===== config.mk =====
export PLATFORM = asap7
export DESIGN_NAME = sequence_builder
export DESIGN_NICKNAME = d
export VERILOG_FILES = /design/src/rtl/simon_pkg.sv /design/src/rtl/seq_lfsr.sv /design/src/rtl/sequence_builder.sv
export SDC_FILE = /design/constraint.sdc
export NUM_CORES = 1
export LEC_CHECK = 0
export ABC_AREA = 1
export BUFFER_PORTS_ARGS = -buffer_cell BUFx2_ASAP7_75t_R
export CAP_MARGIN = 20
export CORE_MARGIN = 1
export CORE_UTILIZATION = 25
export CORNER = BC
export DETAILED_ROUTE_END_ITERATION = 7
export MAX_ROUTING_LAYER = M5
export SLEW_MARGIN = 20
export SYNTH_ARGS = -nofsm -noshare
export SYNTH_HDL_FRONTEND = slang
export SYNTH_SLANG_ARGS = --single-unit

===== constraint.sdc =====
# times in ps, capacitances in fF
create_clock -name clk -period 245 [get_ports clk]
set_input_delay 0 -clock clk [delete_from_list [all_inputs] [get_ports clk]]
set_output_delay 0 -clock clk [all_outputs]
set_load 2 [all_outputs]

===== src/rtl/simon_pkg.sv =====
// Shared encodings and constants for the Simon colour-sequence builder.
package simon_pkg;

    typedef enum logic [1:0] {
        MODE_FULL   = 2'b00,
        MODE_APPEND = 2'b01,
        MODE_RESEED = 2'b10
    } mode_e;

    typedef enum logic [1:0] {
        IDLE = 2'b00,
        RUN  = 2'b01,
        FIN  = 2'b10
    } state_t;

    localparam logic [15:0] DEFAULT_TAPS = 16'hB400;
    localparam logic [15:0] DEFAULT_SEED = 16'hACE1;

    // The reserved encoding 2'b11 behaves as a reseed.
    function automatic mode_e decode_mode(input logic [1:0] m);
        case (m)
            2'b00:   return MODE_FULL;
            2'b01:   return MODE_APPEND;
            default: return MODE_RESEED;
        endcase
    endfunction

endpackage


===== src/rtl/seq_lfsr.sv =====
// Galois right-shift LFSR; load has priority over step, state persists otherwise.
module seq_lfsr #(
    parameter int                LFSR_W = 16,
    parameter logic [LFSR_W-1:0] TAPS   = 16'hB400,
    parameter logic [LFSR_W-1:0] SEED   = 16'hACE1
) (
    input  logic              clk,
    input  logic              reset,
    input  logic              step,
    input  logic              load,
    input  logic [LFSR_W-1:0] load_val,
    output logic [LFSR_W-1:0] state
);

    // NOTE: clocked state uses non-blocking assignments so every register samples pre-edge values.
    always_ff @(posedge clk or posedge reset) begin
        if (reset) begin
            state <= SEED;
        end else if (load) begin
            state <= load_val;
        end else if (step) begin
            state <= state[0] ? ((state >> 1) ^ TAPS) : (state >> 1);
        end
    end

endmodule


===== src/rtl/sequence_builder.sv =====
// Fills the Simon colour-sequence RAM: full load, single append or reseed/clear,
// with an optional rule that forbids two equal consecutive colours.
module sequence_builder
    import simon_pkg::*;
#(
    parameter int                N      = 32,
    parameter int                CW     = 2,
    parameter int                LFSR_W = 16,
    parameter logic [LFSR_W-1:0] SEED   = LFSR_W'(DEFAULT_SEED),
    parameter int                AW     = $clog2(N)
) (
    input  logic              clk,
    input  logic              reset,
    input  logic              start,
    input  logic [1:0]        mode,
    input  logic [LFSR_W-1:0] seed_in,
    input  logic              no_repeat,
    output logic              write_en,
    output logic [AW-1:0]     wr_addr,
    output logic [CW-1:0]     wr_data,
    output logic [AW:0]       length,
    output logic              full,
    output logic              busy,
    output logic              done,
    output logic              err
);

    localparam logic [LFSR_W-1:0] TAPS  = LFSR_W'(DEFAULT_TAPS);
    localparam logic [AW:0]       N_VAL = (AW+1)'(N);

    state_t            r_state;
    state_t            w_state_nx;
    mode_e             r_mode;
    mode_e             w_cmd;
    logic              r_no_repeat;
    logic [AW:0]       r_cnt;
    logic [AW:0]       r_length;
    logic [CW-1:0]     r_prev;

    logic              w_write;
    logic [AW-1:0]     w_addr;
    logic              w_compare;
    logic              w_nr;
    logic              w_done;
    logic              w_err;
    logic              w_load;
    logic [AW:0]       w_length_nx;
    logic [CW-1:0]     w_cand;
    logic [CW-1:0]     w_data;
    logic [LFSR_W-1:0] w_lfsr;
    logic [LFSR_W-1:0] w_load_val;
    logic              w_unused_lfsr;

    assign w_cmd         = decode_mode(mode);
    assign w_load_val    = (seed_in == '0) ? SEED : seed_in;
    assign w_cand        = w_lfsr[CW-1:0];
    assign w_data        = (w_nr && w_compare && (w_cand == r_prev)) ? w_cand + 1'b1 : w_cand;
    assign w_unused_lfsr = ^w_lfsr[LFSR_W-1:CW];
    assign length        = r_length;

    seq_lfsr #(
        .LFSR_W (LFSR_W),
        .TAPS   (TAPS),
        .SEED   (SEED)
    ) u_lfsr (
        .clk      (clk),
        .reset    (reset),
        .step     (w_write),
        .load     (w_load),
        .load_val (w_load_val),
        .state    (w_lfsr)
    );

    // FIN also accepts start, so a new command can be taken on the edge that ends done.
    always_comb begin
        // NOTE: every combinational output is defaulted first so no path can infer a latch.
        w_state_nx  = r_state;
        w_write     = 1'b0;
        w_addr      = r_cnt[AW-1:0];
        w_compare   = 1'b1;
        w_nr        = r_no_repeat;
        w_done      = 1'b0;
        w_err       = 1'b0;
        w_load      = 1'b0;
        w_length_nx = r_length;
        case (r_state)
            RUN: begin
                if (r_mode == MODE_FULL && r_cnt != N_VAL) begin
                    w_write = 1'b1;
                end else begin
                    w_state_nx = FIN;
                    w_done     = 1'b1;
                end
            end
            default: begin
                w_state_nx = IDLE;
                if (start) begin
                    w_nr = no_repeat;
                    case (w_cmd)
                        MODE_FULL: begin
                            w_state_nx = RUN;
                            w_write    = 1'b1;
                            w_addr     = '0;
                            w_compare  = 1'b0;
                        end
                        MODE_APPEND: begin
                            if (r_length == N_VAL) begin
                                w_state_nx = FIN;
                                w_done     = 1'b1;
                                w_err      = 1'b1;
                            end else begin
                                w_state_nx = RUN;
                                w_write    = 1'b1;
                                w_addr     = r_length[AW-1:0];
                                w_compare  = (r_length != '0);
                            end
                        end
                        default: begin
                            w_state_nx  = FIN;
                            w_done      = 1'b1;
                            w_load      = 1'b1;
                            w_length_nx = '0;
                        end
                    endcase
                end
            end
        endcase
        if (w_write) begin
            w_length_nx = {1'b0, w_addr} + 1'b1;
        end
    end

    always_ff @(posedge clk or posedge reset) begin
        if (reset) begin
            r_state     <= IDLE;
            r_mode      <= MODE_FULL;
            r_no_repeat <= 1'b0;
            r_cnt       <= '0;
            r_length    <= '0;
            r_prev      <= '0;
            write_en    <= 1'b0;
            wr_addr     <= '0;
            wr_data     <= '0;
            full        <= 1'b0;
            busy        <= 1'b0;
            done        <= 1'b0;
            err         <= 1'b0;
        end else begin
            r_state  <= w_state_nx;
            r_length <= w_length_nx;
            full     <= (w_length_nx == N_VAL);
            busy     <= (w_state_nx != IDLE);
            write_en <= w_write;
            done     <= w_done;
            err      <= w_err;
            if (start && r_state != RUN) begin
                r_mode      <= w_cmd;
                r_no_repeat <= no_repeat;
            end
            if (w_write) begin
                wr_addr <= w_addr;
                wr_data <= w_data;
                r_prev  <= w_data;
                r_cnt   <= {1'b0, w_addr} + 1'b1;
            end
        end
    end

endmodule


==> results of run 1 <==
[stage by stage]
stage,cells,TNS [ps]
final,510,0
after global routing,510,-1.23
after CTS,499,0
after detailed placement,443,0
after global placement,443,0
after floorplan,300,0
[cells in the mapped netlist]
library cell / number / area (sq um)
AND2x2: 7 / 0.612
AND3x1: 6 / 0.525
AO21x1: 14 / 1.22
AO221x1: 5 / 0.729
AO22x1: 1 / 0.131
AO32x1: 2 / 0.233
AOI21x1: 15 / 1.75
BUFx2: 6 / 0.437
BUFx3: 1 / 0.0875
BUFx4f: 1 / 0.117
BUFx6f: 1 / 0.146
DFFASRHQNx1: 43 / 16.3
INVx1: 39 / 1.71
INVx2: 4 / 0.233
INVx3: 1 / 0.0729
INVx4: 2 / 0.175
NAND2x1: 24 / 2.10
NAND2x2: 8 / 1.17
NAND3x1: 2 / 0.321
NOR2x1: 18 / 1.57
NOR2x2: 9 / 1.31
NOR3x1: 2 / 0.321
OA211x2: 3 / 0.350
OA21x2: 5 / 0.510
OA22x2: 3 / 0.437
OAI21x1: 20 / 2.33
OAI22x1: 4 / 0.583
OR4x1: 5 / 0.510
TIEHIx1: 1 / 0.0437
XNOR2x2: 2 / 0.321
XOR2x2: 4 / 0.642
[worst max-delay path, delay by kind of cell (launching register included)]
kind / cells / cell delay (ps)
DFF: 1 / 57
and+or+nand+nor: 5 / 78
AOI/OAI and AO/OA: 4 / 65
buffers and inverters: 2 / 29
[how the worst min path moves through the flow]
stage               from               end  depth (start not counted)
2_1_floorplan      start              busy                          1
3_3_place_gp   no_repeat       r_no_repeat                          2
3_5_place_dp   no_repeat       r_no_repeat                          2
4_1_cts            reset  u_lfsr.state[12]                          4
5_1_grt            reset  u_lfsr.state[14]                          4
6_report           reset  u_lfsr.state[12]                          4
[cell families (layout without fill, tap and decap cells)]
logic type | Yosys count | in the layout
and+or+nand+nor | 81 | 81
AOI/OAI and AO/OA | 72 | 72
buffers and inverters | 55 | 177
DFF | 43 | 43
xor gates and xnor gates | 6 | 6
other | 1 | 43
[registers in the layout, summed over array words and instances, names as in the netlist, 2 cells and up]
name / cells
r_mode: 2
length: 6
u_lfsr.state: 16
wr_addr: 5
r_cnt: 6
r_prev: 2
[power by group through the flow]
| stage | Sequential [mW] | Combinational (mW) | Clock (mW) |
|---|---|---|---|
| final | 0.466 | 0.739 | 0.179 |
| after global routing | 0.472 | 0.773 | 0.188 |
| after CTS | 0.467 | 0.716 | 0.182 |
| after detailed placement | 0.474 | 0.681 | 0 |
| after global placement | 0.473 | 0.678 | 0 |
| after floorplan | 0.468 | 0.539 | 0 |
[area by class of cell]
cell class              instances  area, sq um  area share, %
repair buffers                124         9.67           18.9
clock buffers                   7        0.919           1.79
multi-input cells             159         17.7           34.5
tie cells                      43         1.88           3.67
inverters                      46         2.20           4.30
flip-flops and latches         43         16.3           31.8
well taps                      88         2.57           5.01
[metal layers]
layer  vias up  track usage [%]
M7           -                -
M6           0                -
M5           0             1.85
M4          35             1.51
M3         132             10.6
M2        1596             12.2
M1        1118                -
[repair_timing]
action / in CTS / in global routing
resized for setup: 0 / 2
setup endpoints to repair: 1 / 9
hold buffers: 48 / 0
setup buffers: 1 / 11
pin swaps: 0 / 7
endpoints found under the hold margin: 34 / 0
==> flow_summary_export.csv, run 1 <==
group,metric,value,unit
run_status,outcome,"finished, violations left",
run_status,violations,"negative hold slack",
power_and_ir_drop,clkPwrFrac,12.9,%
timing,final_hold_viol_count,2,
yosys,synthAdderAreaFrac,0,%
drt,drtPass1Iterations,3,
yosys,synth_compound_area_share,22.4,%
power_and_ir_drop,switching_share,39.5,%
worst_setup_path,crit_required,285,ps
layout,fillers,710,
worst_setup_path,cp-startpoint,"r_state[0]",
worst_setup_path,slowest_delay,57,ps
layout,utilization,35.6,%
layout,syn_to_final_growth,38.4,%
yosys,ys_seq_area_share,44.1,%
drt,m3_wirelength,397,microns
hold_path,hold_path_class,"primary input to asynchronous set/reset pin",
power_and_ir_drop,p_sw,0.547,mW
place,gp_congestion,0.635,
power_and_ir_drop,total_power,1.38,mW
run,drv_cap,0,
place,io_buffers,39,
worst_setup_path,endpoint_kind,"register",
power_and_ir_drop,leakage,25.5,nW
drt,wl,825,microns
cts,htree_levels,2,
power_and_ir_drop,power.internal,0.837,mW
yosys,synth_comb_area_leader,"simple AND/OR/NAND/NOR gates",
timing,setup_slack,8.87,ps
drt,ant_nets,0,
drt,wl_m4,54,microns
global_route,grt_max_degree,20,
cts,cts_tree,"done",
cts,cts_made_buffers,5,
drt,top_layer,"M5",
worst_setup_path,worstReg2RegEnd,"full",
yosys,synth_cell_types,31,
floorplan,ioPinCount,40,
timing,worstMarginPinSlew,101,ps
timing,rsz0062_at_grt,"yes",
cts,clock_latency,43,ps
timing,finClkSkew,2.99,ps
timing,slew_viol_final,0,
worst_setup_path,rr_startpoint,"r_state[0]",
worst_setup_path,crit_fanout,6,
yosys,ys_ff_latch,43,
timing,fmax,4.23,GHz
worst_setup_path,path_cells,"INVx4 -> AOI21x1 -> NAND2x2 -> NOR2x2 -> AOI21x1 -> NOR2x2 -> BUFx3 -> AOI21x1 -> AOI21x1 -> NAND3x1 -> NOR2x2",
worst_setup_path,crit_type,"register to register",
drt,vias,2881,
layout,antenna_cells,0,
timing,whs,-1.02,ps
drt,m2_length,345,microns
floorplan,rows,44,
place,pre_cts_slack,1.24,ps
timing,layout_min_cycle_time,236,ps
global_route,grt_pass1_vias,2779,
yosys,yosys.area_share.simple,22.8,%
power_and_ir_drop,power_density,27000,nW/um^2
drt,remaining_drc_errors,0,
place,dp_hpwl,644,microns
worst_setup_path,critPathSlowestCell,"DFFASRHQNx1",
power_and_ir_drop,vdd_ir_drop_max,0.00520,V
global_route,grt_remaining_overflow,0,
global_route,grt_pass1_wl,1340,microns
layout,finalNetCount,444,
drt,drt_iter0_drc,61,
floorplan,design.die.area,201,sq um
worst_setup_path,ff2ff_setup_slack,9,ps
cts,cts_sinks,43,
worst_setup_path,endpoint,"full",
timing,min_period_over_period,96.4,%
floorplan,initial_core_util,25.8,%
timing,relSlewSlack,68.5,%
yosys,netlist_area,37.0,sq um
layout,final_cell_mix,"BUFx2 (87), DFFASRHQNx1 (43), TIEHIx1 (43), INVx1 (39), BUFx3 (35)",
yosys,ys_warn_count,1,
worst_setup_path,cp-start-kind,"register",
timing,setup_violations,0,
cts,cts_buffer_depth,2,
power_and_ir_drop,seqPwrFrac,33.7,%
layout,final_cell_area,51.2,sq um
place,placed_area,45.7,sq um
yosys,synth_area_per_cell,0.143,sq um
worst_setup_path,critPathArrivalTime,276,ps
cts,cts-root-buf,"BUFx4",
floorplan,die_w,14.2,microns
yosys,synthXorXnorAreaFrac,2.60,%
worst_setup_path,cp_common_cell,"AOI21x1",
drt,wl_per_cell,1.62,microns
global_route,grtUsageTotal,6.97,%
yosys,postSynthCellCount,258,
power_and_ir_drop,comb_power_share,53.4,%
worst_setup_path,r2r_cells,11,
floorplan,coreArea,144,sq um
floorplan,die_h,14.2,microns
drt,avgViaCountPerCell,5.65,
cts,cts.clk_slew.worst_paths,18,ps
layout,final_common_cell,"BUFx2",
layout,drive_above_1_share,42.4,%
(Power assumes the default switching activity.)
==> run 2: changes to the inputs <==
--- a/config.mk
+++ b/config.mk
@@ -9,11 +9,14 @@
 export BUFFER_PORTS_ARGS = -buffer_cell BUFx2_ASAP7_75t_R
 export CAP_MARGIN = 20
 export CORE_MARGIN = 1
-export CORE_UTILIZATION = 25
+export CORE_UTILIZATION = 53
 export CORNER = BC
 export DETAILED_ROUTE_END_ITERATION = 7
 export MAX_ROUTING_LAYER = M5
+export PLACE_DENSITY = 0.78
 export SLEW_MARGIN = 20
 export SYNTH_ARGS = -nofsm -noshare
 export SYNTH_HDL_FRONTEND = slang
+export SYNTH_HIERARCHICAL = 1
+export SYNTH_MINIMUM_KEEP_SIZE = 0
 export SYNTH_SLANG_ARGS = --single-unit
==> run 2 against run 1 <==
The run now ends clean. Clock power down 32%. Cell count up 1.2%. Sequential share of layout area is 0.61 points lower. Utilization grew 37 points. Worst setup slack got worse by 5.2 ps. Die area down 43%. Fmax is 2.2% lower. Critical endpoint unchanged. Largest cell class unchanged. Largest power group unchanged. Highest routed layer unchanged.
==> flow_summary_export.csv, run 2 <==
group,metric,value,unit
floorplan,die_w,10.7,microns
global_route,grt_max_degree,28,
cts,htree_levels,2,
global_route,grtUsageTotal,10.7,%
global_route,m4_usage,2.13,%
timing,setup_violations,0,
worst_setup_path,crit_required,272,ps
floorplan,rows,31,
yosys,synthXorXnorAreaFrac,1.60,%
worst_setup_path,critPathSlowestCell,"DFFASRHQNx1",
floorplan,coreArea,72.3,sq um
drt,m2_length,290,microns
global_route,grt_remaining_overflow,0,
layout,syn_to_final_growth,30.4,%
worst_setup_path,path_cells,"INVx1 -> NAND2x1 -> INVx1 -> NAND2x1 -> OAI21x1 -> BUFx3 -> AOI21x1 -> NOR2x2 -> NAND2x2 -> NAND2x1 -> AOI21x1 -> NAND2x1 -> NOR2x1",
floorplan,initial_core_util,55.4,%
drt,drt_iter0_drc,35,
worst_setup_path,cp_common_cell,"NAND2x1",
global_route,gr-usage-m3,16.3,%
timing,slew_viol_final,0,
layout,regMostFlops,"u_lfsr/state",
yosys,synth-main-ff-cell,"DFFASRHQNx1",
yosys,async_reset_ff_share,100,%
floorplan,ioPinCount,40,
layout,finalNonFillerCells,516,
worst_setup_path,cp-start-kind,"register",
power_and_ir_drop,leakage,27.3,nW
worst_setup_path,slowest_delay,47,ps
yosys,ys_seq_area_share,40.7,%
worst_setup_path,crit_type,"register to register",
cts,cts_buffer_depth,2,
power_and_ir_drop,vdd_ir_drop_max,0.00545,V
place,placed_cells,460,
layout,finalNetCount,476,
place,gp_congestion,0.572,
timing,final_hold_viol_count,0,
layout,final_cell_mix,"BUFx2 (79), INVx1 (55), NAND2x1 (45), DFFASRHQNx1 (43), TIEHIx1 (43)",
yosys,postSynthCellCount,304,
layout,drive_above_1_share,38.1,%
worst_setup_path,path_delay_family,"simple AND/OR/NAND/NOR gates",
yosys,synthMostInstantiatedCell,"INVx1",
cts,cts-root-buf,"BUFx2",
layout,final_common_cell,"BUFx2",
worst_setup_path,endpoint_kind,"register",
yosys,synth_comb_area_leader,"simple AND/OR/NAND/NOR gates",
cts,cts.clk_slew.worst_paths,30,ps
timing,fmax,4.14,GHz
cts,cts_tree,"done",
hold_path,hold_path_class,"primary input to register",
drt,avgViaCountPerCell,5.68,
yosys,synth_compound_area_share,18.2,%
drt,drtPass1Iterations,4,
drt,ant_nets,0,
drt,m3_wirelength,363,microns
timing,min_period_over_period,98.5,%
yosys,synth_area_leaders,"DFFASRHQNx1 (41%), NAND2x1 (10%), AOI21x1 (9.0%)",
yosys,synth_top_area_share,40.7,%
yosys,ys_warn_count,33,
cts,cts_made_buffers,5,
place,dp_hpwl,546,microns
run,drv_cap,0,
timing,layout_min_cycle_time,241,ps
yosys,synth_cell_types,29,
global_route,grt.m2_usage,19.3,%
yosys,synth_area_per_cell,0.132,sq um
floorplan,die_h,10.7,microns
drt,wl_per_cell,1.42,microns
timing,relSlewSlack,47.1,%
yosys,ys_ff_latch,43,
drt,vias,2931,
timing,worstMarginPinSlew,169,ps
place,io_buffers,39,
worst_setup_path,critPathBufInv,3,
timing,finClkSkew,3.83,ps
global_route,busiest_layer,"M2",
timing,rsz0062_at_grt,"yes",
drt,wl,734,microns
yosys,netlist_area,40.1,sq um
yosys,synthAdderAreaFrac,0,%
yosys,synthTopCellsByCount,"INVx1 (56), NAND2x1 (47), DFFASRHQNx1 (43)",
worst_setup_path,critPathArrivalTime,269,ps
cts,cts_sinks,43,
timing,whs,3.04,ps
yosys,yosys.area_share.simple,29.0,%
global_route,grt_pass1_wl,1210,microns
layout,antenna_cells,0,
power_and_ir_drop,power_density,21400,nW/um^2
drt,wl_m4,55,microns
cts,clock_latency,40,ps
layout,largest_reg_flops,16,
yosys,yosysTopAreaCell,"DFFASRHQNx1",
drt,remaining_drc_errors,0,
worst_setup_path,crit_fanout,5,
floorplan,design.die.area,114,sq um
run_status,outcome,"complete, no violations",
global_route,grt_pass1_vias,2763,
## run 2: worst register-to-register path, delay by kind of cell, from the launching register on
family                 cells  stage delay [ps]
AND/OR/NAND/NOR            7               94
flip-flops                 1               47
AO/OA/AOI/OAI              3               45
buffers and inverters      3               42
## run 2: cells by family (layout without fill, tap and decap cells)
logic type | count (synthesis) | count (layout)
compound gates | 64 | 64
xor+xnor | 4 | 4
simple gates | 116 | 116
flops | 43 | 43
buf+inv | 75 | 184
other cells | 2 | 43
## run 2: layout make-up
class,count,area (sq um)
timing repair buffer,109,8.78
tap,62,1.81
sequential,43,16.3
fill,369,20.1
inverter,68,3.22
multi-input combinational,184,19.7
clock buffer,5,0.365
clock inverter,2,0.160
tie,43,1.88
## run 2: report_power, final
part	internal, mW	total (mW)	switching [mW]
logic	0.266	0.604	0.338
clock network	0.0329	0.121	0.0879
registers	0.337	0.393	0.0555
## run 2: final timing paths
path / from / end / slack, ps / cells past startpoint
min reg2reg: wr_addr[4] / wr_addr[4] / 39 / 1
min in group asynchronous: reset / u_lfsr/state[1] / 6 / 4
max in group asynchronous: reset / u_lfsr/state[6] / 184 / 4
max: length[5] / full / 4 / 13
max reg2reg: length[5] / full / 4 / 13
min: seed_in[7] / u_lfsr/state[7] / 3 / 7
## run 2: stage by stage
stage                     cell area (sq um)  power [mW]  setup WS [ps]  utilization (%)  setup TNS (ps)
final                                  52.2        1.12           3.62             72.2               0
after global routing                   52.2        1.16          -2.38             72.2           -2.38
after CTS                              51.3        1.10          0.358             70.9               0
after detailed placement               47.7       0.961          -6.90             65.9           -48.7
after global placement                 47.7       0.956          -3.16             65.9           -3.16
after floorplan                        42.1       0.839          -37.4                -            -517
## run 2: metal layers
layer | vias to the layer above | share of wire [%]
M7 | - | 0
M6 | 0 | 0
M5 | 0 | 3.4
M4 | 30 | 7.5
M3 | 136 | 49
M2 | 1583 | 40
M1 | 1182 | -
## run 2: timing repair
action	CTS	global route
endpoints found under the hold margin	41	0
setup endpoints to repair	16	13
pin swaps	4	2
resized for setup	1	1
hold buffers	35	0
setup buffers	4	10
==> run 3: changes to the inputs <==
--- a/config.mk
+++ b/config.mk
@@ -9,7 +9,7 @@
 export BUFFER_PORTS_ARGS = -buffer_cell BUFx2_ASAP7_75t_R
 export CAP_MARGIN = 20
 export CORE_MARGIN = 1
-export CORE_UTILIZATION = 53
+export CORE_UTILIZATION = 52
 export CORNER = BC
 export DETAILED_ROUTE_END_ITERATION = 7
 export MAX_ROUTING_LAYER = M5
@@ -17,6 +17,4 @@
 export SLEW_MARGIN = 20
 export SYNTH_ARGS = -nofsm -noshare
 export SYNTH_HDL_FRONTEND = slang
-export SYNTH_HIERARCHICAL = 1
-export SYNTH_MINIMUM_KEEP_SIZE = 0
 export SYNTH_SLANG_ARGS = --single-unit
==> run 3 against run 2 <==
Fmax increased by 0.39%. Clock power is 7% lower. Die area is 4.8% lower. Sequential power is 17% higher. Power increased by 17%. Highest routed layer unchanged. Wire length up 5.4%. Hold slack got worse by 0.62 ps. First-iteration DRC count up 49%. Clock skew up 0.47 ps. Combinational power is 23% higher. Register-to-register slack about the same.
==> flow_summary_export.csv, run 3 (synthesized netlist as in run 1, its figures left out) <==
group,metric,value,unit
run_status,outcome,"complete, no violations",
place,dp_hpwl,555,microns
power_and_ir_drop,leakage,24.4,nW
cts,cts_made_buffers,5,
layout,antenna_cells,0,
layout,utilization,72.9,%
layout,finalNetCount,435,
timing,fmax,4.16,GHz
layout,regMostFlops,"u_lfsr.state",
worst_setup_path,slowest_delay,60,ps
timing,layout_min_cycle_time,240,ps
layout,final_cell_mix,"BUFx2 (91), DFFASRHQNx1 (43), TIEHIx1 (43), INVx1 (39), BUFx3 (28)",
cts,cts_buffer_depth,2,
worst_setup_path,crit_type,"register to register",
floorplan,die_h,10.4,microns
drt,vias,2889,
drt,drt_iter0_drc,52,
worst_setup_path,cp-start-kind,"register",
cts,clock_latency,40,ps
cts,cts_tree,"done",
global_route,grt_max_degree,22,
drt,ant_nets,0,
global_route,grt_pass1_wl,1280,microns
drt,avgViaCountPerCell,6.12,
floorplan,initial_core_util,54.6,%
timing,setup_violations,0,
floorplan,ioPinCount,40,
timing,slew_viol_final,0,
timing,whs,2.42,ps
worst_setup_path,path_cells,"INVx4 -> AOI21x1 -> NAND2x2 -> BUFx3 -> NOR2x1 -> AOI21x1 -> INVx1 -> NAND2x2 -> NAND2x1 -> AOI21x1 -> NAND2x2 -> NOR2x2",
global_route,grt_remaining_overflow,0,
drt,drtPass1Iterations,3,
place,pre_cts_slack,-2.03,ps
timing,final_hold_viol_count,0,
layout,final_common_cell,"BUFx2",
timing,setup_slack,4.55,ps
timing,worstMarginPinSlew,111,ps
global_route,grtUsageTotal,11.9,%
place,io_buffers,39,
power_and_ir_drop,vdd_ir_drop_max,0.00587,V
floorplan,design.die.area,109,sq um
floorplan,die_w,10.4,microns
floorplan,coreArea,67.8,sq um
worst_setup_path,endpoint_kind,"register",
worst_setup_path,crit_fanout,7,
place,gp_congestion,0.637,
global_route,m4_usage,1.92,%
global_route,grt.m2_usage,21.0,%
timing,finClkSkew,4.30,ps
cts,cts-root-buf,"BUFx2",
drt,wl,774,microns
worst_setup_path,crit_required,272,ps
layout,syn_to_final_growth,33.6,%
power_and_ir_drop,power_density,26500,nW/um^2
drt,remaining_drc_errors,0,
global_route,busiest_layer,"M2",
hold_path,hold_path_class,"primary input to register",
cts,cts.clk_slew.worst_paths,27,ps
worst_setup_path,critPathSlowestCell,"DFFASRHQNx1",
timing,relSlewSlack,65.5,%
cts,cts_sinks,43,
timing,min_period_over_period,98.1,%
floorplan,rows,30,
drt,wl_per_cell,1.64,microns
global_route,grt_pass1_vias,2705,
cts,htree_levels,2,
run,drv_cap,0,
global_route,gr-usage-m3,18.7,%
layout,fillers,336,
worst_setup_path,critPathArrivalTime,267,ps
layout,largest_reg_flops,16,
timing,fin_tns_setup,0,ps
layout,drive_above_1_share,41.5,%
==> run 3: layout make-up <==
| cell class | count | area (sq um) | area share (%) |
|---|---|---|---|
| timing repair buffer | 115 | 9.05 | 18.3 |
| clock buffer | 6 | 0.437 | 0.884 |
| tap | 60 | 1.75 | 3.54 |
| inverter | 46 | 2.23 | 4.51 |
| tie | 43 | 1.88 | 3.80 |
| sequential | 43 | 16.3 | 33.0 |
| multi-input combinational | 159 | 17.8 | 36.0 |
==> run 3: repair_timing <==
| item | 4_1_cts | 5_1_grt |
|---|---|---|
| hold buffers | 45 | 1 |
| cloned | 0 | 0 |
| setup buffers | 4 | 6 |
| endpoints found under the hold margin | 34 | 1 |
| pin swaps | 2 | 3 |
| gates resized for setup | 1 | 6 |
| endpoints found under the setup margin | 6 | 14 |
==> run 3: path summary, 6_finish.rpt <==
kind | start | endpoint | slack, ps | cells after the start
worst min-delay path | seed_in[3] | u_lfsr.state[3] | 2 | 5
max in group asynchronous | reset | length[0] | 173 | 5
worst max register to register | r_state[0] | full | 5 | 12
min in group asynchronous | reset | u_lfsr.state[12] | 3 | 4
worst max-delay path | r_state[0] | full | 5 | 12
worst min register to register | wr_addr[4] | wr_addr[4] | 39 | 1
==> run 3: critical path: cells and delay by family, from the launching register on <==
family,cells,cell delay (ps)
AO/OA/AOI/OAI,3,47
buffers and inverters,3,41
AND/OR/NAND/NOR,6,74
flip-flops,1,60
==> run 3: per-layer routing <==
layer  share of wire (%)  up-vias  wire, microns
M1                     -     1099              -
M2                    37     1558            285
M3                    51      201            398
M4                   8.4       31             65
M5                   3.2        0             25
M6                     0        0              0
M7                     0        -              0
==> run 3: stage by stage <==
step           cells  instance area [sq um]  power (mW)
2_1_floorplan    300                   38.9        1.01
3_3_place_gp     410                   44.5        1.14
4_1_cts          465                   48.6        1.29
6_report         472                   49.5        1.31
5_1_grt          472                   49.5        1.36
3_5_place_dp     410                   44.5        1.14
==> run 3: power breakdown <==
group / internal (mW) / switching [mW]
combinational: 0.357 / 0.383
sequential: 0.378 / 0.0826
clock: 0.0330 / 0.0787
total: 0.768 / 0.544
